`config.mk`:
```
export PLATFORM = ihp-sg13g2
export DESIGN_NAME = cu_multicycle
export DESIGN_NICKNAME = d
export VERILOG_FILES = /design/src/rtl/cu_pkg.sv /design/src/rtl/branch_resolve.sv /design/src/rtl/cu_multicycle.sv
export SDC_FILE = /design/constraint.sdc
export NUM_CORES = 1
export LEC_CHECK = 0
export ABC_AREA = 1
export BUFFER_PORTS_ARGS = -buffer_cell sg13g2_buf_2
export CORE_MARGIN = 35
export CORE_UTILIZATION = 48
export CTS_CLUSTER_SIZE = 5
export DETAILED_ROUTE_END_ITERATION = 7
export GPL_TIMING_DRIVEN = 1
export HOLD_SLACK_MARGIN = 0.03
export PLACE_DENSITY = 0.77
export SYNTH_ARGS = -nofsm -noshare
export SYNTH_HDL_FRONTEND = slang
export SYNTH_SLANG_ARGS = --single-unit
```
`constraint.sdc`:
```
create_clock -name clk -period 1.28 [get_ports clk]
set_clock_uncertainty 0.2 [all_clocks]
set_input_delay 0.384 -clock clk [delete_from_list [all_inputs] [get_ports clk]]
set_output_delay 0.384 -clock clk [all_outputs]
set_load 0.02 [all_outputs]
```
`src/rtl/cu_pkg.sv`:
```
// Shared encodings for the multi-cycle control unit: instruction classes,
// FSM states and the sub-op / ALU constants used by decode.
package cu_pkg;

    typedef enum logic [1:0] {
        CLS_DATA = 2'b00,
        CLS_MEM  = 2'b01,
        CLS_PC   = 2'b10,
        CLS_VEC  = 2'b11
    } cls_e;

    typedef enum logic [1:0] {
        IDLE     = 2'b00,
        EXEC     = 2'b01,
        MEM_WAIT = 2'b10,
        VEC_RUN  = 2'b11
    } state_e;

    localparam logic [1:0] SUB_RST = 2'b00;
    localparam logic [1:0] SUB_INC = 2'b01;
    localparam logic [1:0] SUB_CMP = 2'b10;
    localparam logic [1:0] ALU_ADD = 2'b01;

endpackage

```
`src/rtl/branch_resolve.sv`:
```
// Compare-flag register and taken-branch equation; a conditional branch is
// taken only when the stored flag is set.
module branch_resolve (
    input  logic clk,
    input  logic reset,
    input  logic flag_we,
    input  logic flag_in,
    input  logic cond,
    output logic flag_q,
    output logic taken
);

    always_ff @(posedge clk) begin
        if (!reset) begin
            flag_q <= 1'b0;
        end else if (flag_we) begin
            flag_q <= flag_in;
        end
    end

    assign taken = ~cond | flag_q;

endmodule

```
`src/rtl/cu_multicycle.sv`:
```
// Multi-cycle control unit: accepts one opcode per handshake and holds the
// datapath controls for one cycle (data/pc), until ack/timeout (mem) or per beat (vector).
module cu_multicycle
    import cu_pkg::*;
#(
    parameter  int OP_W        = 6,
    parameter  int ELEMS       = 16,
    parameter  int LANES       = 4,
    parameter  int MEM_TIMEOUT = 255,
    localparam int BEATS       = (ELEMS + LANES - 1) / LANES,
    localparam int BEAT_W      = (BEATS > 1) ? $clog2(BEATS) : 1
) (
    input  logic              clk,
    input  logic              reset,
    input  logic              instr_valid,
    output logic              instr_ready,
    input  logic [OP_W-1:0]   opcode,
    input  logic              flag_in,
    input  logic              mem_ack,
    output logic              mem_req,
    output logic              mem_write,
    output logic              reg_write,
    output logic              pc_src,
    output logic              add1_sel,
    output logic              mem_sel,
    output logic              rst_out,
    output logic [1:0]        alu_control,
    output logic [1:0]        source,
    output logic [1:0]        mem_control,
    output logic [BEAT_W-1:0] lane_idx,
    output logic [LANES-1:0]  vec_mask,
    output logic              busy,
    output logic              flag_q,
    output logic              err
);

    localparam int LAST_N = ELEMS - (BEATS - 1) * LANES;
    localparam logic [LANES-1:0] LAST_MASK = {LANES{1'b1}} >> (LANES - LAST_N);
    localparam int TCNT_W = (MEM_TIMEOUT > 1) ? $clog2(MEM_TIMEOUT) : 1;
    localparam int TLIM   = (MEM_TIMEOUT > 0) ? MEM_TIMEOUT - 1 : 0;

    state_e            state;
    logic [OP_W-1:0]   instr_q;
    logic [BEAT_W-1:0] beat;
    logic [TCNT_W-1:0] tcnt;

    cls_e       cls;
    logic [1:0] sub;
    logic       cond;
    logic       is_load;
    logic       accept;
    logic       last_beat;
    logic       timeout;
    logic       taken;
    logic       flag_we;
    logic       unused_rsvd;

    assign cls         = cls_e'(instr_q[4:3]);
    assign sub         = instr_q[2:1];
    assign cond        = instr_q[OP_W-1];
    assign is_load     = instr_q[0];
    // Reserved opcode bits are latched but never decoded.
    assign unused_rsvd = ^instr_q;

    assign accept    = instr_valid & instr_ready;
    assign last_beat = (beat == BEAT_W'(BEATS - 1));
    assign timeout   = (MEM_TIMEOUT > 0) && (tcnt == TCNT_W'(TLIM));
    assign flag_we   = reset && (state == EXEC) && (cls == CLS_DATA) && (sub == SUB_CMP);

    branch_resolve u_branch (
        .clk     (clk),
        .reset   (reset),
        .flag_we (flag_we),
        .flag_in (flag_in),
        .cond    (cond),
        .flag_q  (flag_q),
        .taken   (taken)
    );

    always_ff @(posedge clk) begin
        if (!reset) begin
            state   <= IDLE;
            instr_q <= '0;
            beat    <= '0;
            tcnt    <= '0;
        end else begin
            case (state)
                IDLE: begin
                    if (accept) begin
                        instr_q <= opcode;
                        beat    <= '0;
                        tcnt    <= '0;
                        case (cls_e'(opcode[4:3]))
                            CLS_MEM: state <= MEM_WAIT;
                            CLS_VEC: state <= VEC_RUN;
                            default: state <= EXEC;
                        endcase
                    end
                end
                EXEC: state <= IDLE;
                MEM_WAIT: begin
                    // An ack in the final timeout cycle still completes normally.
                    if (mem_ack || timeout) begin
                        state <= IDLE;
                    end else begin
                        tcnt <= tcnt + 1'b1;
                    end
                end
                VEC_RUN: begin
                    if (last_beat) begin
                        beat  <= '0;
                        state <= IDLE;
                    end else begin
                        beat <= beat + 1'b1;
                    end
                end
                default: state <= IDLE;
            endcase
        end
    end

    // Outputs are forced to the idle pattern (but not ready) while reset is held.
    always_comb begin
        instr_ready = 1'b0;
        mem_req     = 1'b0;
        mem_write   = 1'b0;
        reg_write   = 1'b0;
        pc_src      = 1'b0;
        add1_sel    = 1'b0;
        mem_sel     = 1'b0;
        rst_out     = 1'b0;
        err         = 1'b0;
        alu_control = ALU_ADD;
        source      = 2'b00;
        mem_control = 2'b00;
        lane_idx    = '0;
        vec_mask    = '0;
        if (reset) begin
            case (state)
                IDLE: instr_ready = 1'b1;
                EXEC: begin
                    source = cls;
                    if (cls == CLS_PC) begin
                        pc_src = taken;
                    end else begin
                        alu_control = sub;
                        reg_write   = (sub != SUB_CMP);
                        add1_sel    = (sub == SUB_INC);
                        rst_out     = (sub == SUB_RST);
                    end
                end
                MEM_WAIT: begin
                    source      = cls;
                    mem_req     = 1'b1;
                    mem_sel     = 1'b1;
                    mem_control = sub;
                    mem_write   = ~is_load;
                    reg_write   = is_load & mem_ack;
                    err         = timeout & ~mem_ack;
                end
                VEC_RUN: begin
                    source      = cls;
                    reg_write   = 1'b1;
                    alu_control = sub;
                    lane_idx    = beat;
                    vec_mask    = last_beat ? LAST_MASK : {LANES{1'b1}};
                end
                default: ;
            endcase
        end
    end

    assign busy = ~instr_ready;

endmodule
```
==> run metrics, run 1 <==
# diodes 0; tap cells 0; Clock Tree Buf Depth 2; Critical Path RT 1.15 ns; IR drop worst, VDD 16.7 mV; htree depth 2; drt first pass iters 4; drt initial violations 136; CP max FO 4; status finished with violations; area taken by multi-input logic gates 0.00107 mm^2; non-filler instance count after layout 277; Final Hold Vio Count 0; CP Capture Type register; Via Count 1615; GRT Total Usage 0.0467; Num Clock Sinks 19; Worst-Skew Late Latency 0.20 ns; Worst Tran Pin Value 0.165 ns; Setup WS pre-CTS -0.288 ns; fin crit share 1.24; Period minus WS final 1.58 ns; routed wl Metal3 2.87 mm; TritonCTS clock tree done; critical path's slowest cell dfrbpq_2; Pins Over Slew Limit 0; first-pass GRT wire length 9.32 mm; Vert. Die Dim 136 um; Worst Setup SP state[0]; post-DP HPWL 4.38 mm; Hold Crit Class reg2reg; Slew Limit Headroom 0.934; f_max 0.632 GHz; Syn. warnings 1; I/O Buffers 33; Worst R2R Start state[0]; total CTS buffers 5; # fillers 105; register area 934 um^2; DRC Markers 0; max-cap violations 0; number of global-route vias before repair 1401; Initial Utilization 0.529; core area 0.00398 mm^2; Yosys reg bits 19; syn avg cell area 12.9 um^2; Yosys cell types 25; power per cell area 592 mW/mm^2; Pwr Total 2.08 mW; Antenna Nets Post-Route 0; WHS 0.0993 ns; Seq/Total Area, Yosys 0.442; CP dominant cell by count buf_1; DR WL/cell 27.3 um; failing checks negative setup slack; crit path kind reg2reg; commonest non-fill, non-tap cell in the layout buf_1; Routed Metal2 length 3.50 mm; Placed Area 0.00277 mm^2; Hold Startpoint tcnt[6]; Area Growth Syn to Fin 66.8%; antenna violations before repair 0; Max stage delay on crit path 0.23 ns; Mapped Cells 163; Top FF cell, synth dfrbpq_1; Final Cell Area 0.00351 mm^2; synthesized area 0.00210 mm^2; vias per std cell 5.83; I/O pins 34; commonest non-fill, non-tap cells in the layout buf_1 (43), buf_2 (36), nand2_1 (22); GR Overflow Total 0; Placed Instances 239; # rows 16; final worst slack -0.302 ns; fraction of layout cells with a size suffix above 1 0.394; Metal4 WL 1.19 mm; final core utilization 0.883; Die ar. 0.0186 mm^2; clk slew on worst S/H paths 0.06 ns; Final nets 289; max-fanout violation count 0; Fin Setup TNS -8.21 ns; worst-path cell chain nand2_2, buf_1, buf_1, buf_2, buf_1, buf_1, buf_1, buf_1, buf_1, nor2_2, nand4_1, buf_1, a21oi_1; Die X 136 um; RSZ-0062 raised after global routing yes; count of final setup violators 41; Clock Tree Root buf_2; Leakage 70.0 nW; Worst Path Arrival 1.45 ns; routability cong. 0.501; pin count of the biggest net entering global routing 8; final wirelength 7.56 mm; CP startpoint kind register
-- layout make-up --
type                       count  area share
clock inverter                 1     0.00155
tie                           19      0.0393
sequential                    19       0.266
clock buffer                   5      0.0129
inverter                      26      0.0501
timing repair buffer          97       0.325
multi-input combinational    110       0.305
-- synth_stat cells, types with 2 or more instances --
cell | instances | area, um^2
a21oi_1 | 14 | 127
nand3_1 | 5 | 45.4
nand2_2 | 5 | 54.4
nor2_1 | 23 | 167
inv_2 | 3 | 21.8
nor3_1 | 3 | 27.2
dfrbpq_1 | 19 | 931
nand2_1 | 30 | 218
a21o_1 | 3 | 38.1
nor2b_1 | 3 | 27.2
inv_1 | 22 | 120
buf_1 | 4 | 29.0
o21ai_1 | 13 | 118
nor2_2 | 3 | 32.7
nand2b_1 | 2 | 18.1
nor4_1 | 2 | 21.8
-- flip-flops by register name, summed over array words and instances, names as in the netlist --
| name | cells |
|---|---|
| tcnt | 8 |
| instr_q | 6 |
| beat | 2 |
| state | 2 |
| u_branch.flag_q | 1 |
-- kinds of logic (layout without fill, tap and decap cells) --
family	Yosys count	count (layout)	share of synthesized area
AO/OA/AOI/OAI	31	31	0.140
buffers and inverters	33	129	0.109
flip-flops	19	19	0.442
other	1	19	0.00345
AND/OR/NAND/NOR	79	79	0.306
-- routing by layer --
layer / GRT usage / vias to the layer above / share of wire
Metal1: - / 737 / -
Metal2: 0.116 / 729 / 0.46
Metal5: 0 / - / 0
Metal4: 0.00643 / 0 / 0.16
Metal3: 0.0703 / 149 / 0.38
-- report_power, final --
part           internal, mW  total, mW  switching [mW]
Clock                0.0801      0.210           0.130
Combinational         0.438      0.910           0.472
Sequential            0.903      0.958          0.0547
-- what timing repair did --
action / in CTS / in global routing
setup buffers: 21 / 15
endpoints found under the setup margin: 33 / 40
gates resized for setup: 38 / 33
pin swaps: 11 / 13
hold buffers: 0 / 0
-- final timing paths --
check,endpoint,slack (ns),cells past startpoint
max,u_branch.flag_q,-0.30,13
min,tcnt[6],0.1,2
max reg2reg,u_branch.flag_q,-0.30,13
min reg2reg,tcnt[6],0.1,2
-- worst max-delay path, delay by kind of cell, from the launching register on --
family | cells | cell delay, ns
buf+inv | 9 | 0.68
compound gates | 1 | 0.09
simple gates | 3 | 0.28
flops | 1 | 0.23
Power figures use the tool's default switching activity.
==> inputs of run 2 (changes only) <==
--- a/config.mk
+++ b/config.mk
@@ -13,7 +13,7 @@
 export DETAILED_ROUTE_END_ITERATION = 7
 export GPL_TIMING_DRIVEN = 1
 export HOLD_SLACK_MARGIN = 0.03
-export PLACE_DENSITY = 0.77
+export PLACE_DENSITY = 0.84
 export SYNTH_ARGS = -nofsm -noshare
 export SYNTH_HDL_FRONTEND = slang
 export SYNTH_SLANG_ARGS = --single-unit
==> run 2 against run 1 <==
  * The run still ends with negative setup slack unresolved
  * First-iteration DRC count increased by 31%
  * Via count decreased by 0.37%
  * Register-to-register slack improved by 0.12 ns
  * Critical path type is now reg2out
  * Die area unchanged
  * Largest cell class unchanged
  * Sequential power about the same
  * Sequential cell count unchanged
==> run metrics, run 2 (same netlist as run 1, synthesis figures left out) <==
first-pass GRT wire length 9.40 mm (was 9.32 mm); Slew Limit Headroom 0.924 (was 0.934); TritonCTS clock tree done (unchanged); Die ar. 0.0186 mm^2 (unchanged); I/O pins 34 (unchanged); area taken by multi-input logic gates 0.00112 mm^2 (was 0.00107 mm^2); vias per std cell 6.00 (was 5.83); fin crit share 1.24 (about the same); drt initial violations 178 (was 136); tap cells 0 (unchanged); Period minus WS final 1.59 ns (was 1.58 ns); # rows 16 (unchanged); max-cap violations 0 (unchanged); commonest non-fill, non-tap cells in the layout buf_1 (34), buf_2 (33), buf_8 (25) (was buf_1 (43), buf_2 (36), nand2_1 (22)); max-fanout violation count 0 (unchanged); crit path kind reg2out (was reg2reg); Worst-Skew Late Latency 0.22 ns (was 0.20 ns); GR Overflow Total 0 (unchanged); critical path's slowest cell dfrbpq_2 (unchanged); Worst Path Arrival 1.00 ns (was 1.45 ns); drt first pass iters 4 (unchanged); number of global-route vias before repair 1360 (was 1401); register area 934 um^2 (unchanged); worst-case reg-to-reg path depth 11 (was 13); biggest regs tcnt: 8 flops, instr_q: 6 flops (unchanged); RSZ-0062 raised after global routing yes (unchanged); Worst Hold Depth 2 (unchanged); worst-path cell chain inv_2, nand2_2, nor2_2, inv_4, buf_8, nor2_2, buf_8 (was nand2_2, buf_1, buf_1, buf_2, buf_1, buf_1, buf_1, buf_1, buf_1, nor2_2, nand4_1, buf_1, a21oi_1); max FFs per register 8 (unchanged); f_max 0.630 GHz (was 0.632 GHz); Worst Tran Pin Value 0.189 ns (was 0.165 ns); Antenna Nets Post-Route 0 (unchanged); CP Capture Type primary output (was register); Die X 136 um (unchanged); final wirelength 7.86 mm (was 7.56 mm); power per cell area 607 mW/mm^2 (was 592 mW/mm^2); clk slew on worst S/H paths 0.08 ns (was 0.06 ns); Top reg by flops tcnt (unchanged); failing checks negative setup slack (unchanged); DR WL/cell 29.3 um (was 27.3 um); GRT Total Usage 0.0474 (was 0.0467); pin count of the biggest net entering global routing 7 (was 8); antenna violations before repair 0 (unchanged); Num Clock Sinks 19 (unchanged); Final Hold Vio Count 0 (unchanged); total CTS buffers 5 (unchanged); htree depth 2 (unchanged); Fin Setup TNS -7.41 ns (was -8.21 ns); post-DP HPWL 4.41 mm (was 4.38 mm); delay-heaviest family, CP buffers and inverters (unchanged); Via Count 1609 (was 1615); fraction of layout cells with a size suffix above 1 0.448 (was 0.394); IR drop worst, VDD 13.0 mV (was 16.7 mV); status finished with violations (unchanged); routability cong. 0.505 (was 0.501); core area 0.00398 mm^2 (unchanged); Initial Utilization 0.529 (unchanged); count of final setup violators 38 (was 41); Pins Over Slew Limit 0 (unchanged); Buf+Inv Stages, Crit Path 4 (was 9); commonest non-fill, non-tap cell in the layout buf_1 (unchanged); Pwr Total 2.17 mW (was 2.08 mW); Final nets 280 (was 289); # diodes 0 (unchanged); cell depth of the worst setup path 7 (was 13); Vert. Die Dim 136 um (unchanged); CP startpoint kind register (unchanged); Max stage delay on crit path 0.24 ns (was 0.23 ns); final worst slack -0.307 ns (was -0.302 ns); Leakage 66.7 nW (was 70.0 nW); Area Growth Syn to Fin 69.7% (was 66.8%); # fillers 107 (was 105); Critical Path RT 0.70 ns (was 1.15 ns); I/O Buffers 33 (unchanged); Clock Tree Root buf_2 (unchanged); DRC Markers 0 (unchanged); Hold Crit Class reg2reg (unchanged); CP max FO 5 (was 4); Clock Tree Buf Depth 2 (unchanged)
==> run 2: worst paths after layout <==
check	start	endpoint	slack (ns)
min reg2reg	tcnt[6]	tcnt[6]	0.11
max reg2reg	state[0]	tcnt[5]	-0.18
max	state[0]	mem_write	-0.31
min	tcnt[6]	tcnt[6]	0.11
==> run 2: layout make-up <==
| class | instances | share of cell area |
|---|---|---|
| clock buffer | 5 | 0.0127 |
| timing repair buffer | 88 | 0.318 |
| inverter | 26 | 0.0549 |
| sequential | 19 | 0.262 |
| multi-input combinational | 110 | 0.313 |
| clock inverter | 1 | 0.00152 |
| tie | 19 | 0.0386 |
==> run 2: power breakdown <==
group,internal (mW),switching [mW],total [mW]
registers,0.902,0.0578,0.959
logic,0.474,0.508,0.983
clock network,0.0804,0.146,0.227
total,1.46,0.712,2.17
==> run 2: routing by layer <==
metal / global-route usage / up-vias / wire length (um)
Metal4: 0.00470 / 0 / 874
Metal3: 0.0645 / 125 / 2920
Metal5: 0 / - / 0
Metal2: 0.128 / 768 / 4070
Metal1: - / 716 / -
==> run 2: stage by stage <==
step / area, um^2 / hold slack, ns / worst slack (ns) / util / instances
after floorplan: 2350 / 0.0618 / -0.146 / - / 181
after global placement: 2770 / 0.0753 / -0.252 / 0.697 / 237
after detailed placement: 2770 / 0.0834 / -0.277 / 0.697 / 237
after CTS: 3230 / 0.103 / -0.240 / 0.813 / 257
after global routing: 3570 / 0.127 / -0.368 / 0.898 / 268
final: 3570 / 0.106 / -0.307 / 0.898 / 268
==> run 2: worst reg2reg max path, stage delays in order, from the launching register on <==
cell and delay [ns]:
dfrbpq_2 0.24, inv_2 0.04, nand2_2 0.06, buf_1 0.10, nor2_1 0.11, nand2_2 0.16, nand2_2 0.11, buf_2 0.11
inv_4 0.04, nor2_2 0.07, nor2_2 0.05, nor2_1 0.05
==> run 2: what timing repair did <==
action | in CTS | in global routing
setup endpoints to repair | 26 | 40
hold buffers | 0 | 0
setup buffers | 15 | 14
resized for setup | 41 | 45
pin swaps | 10 | 16
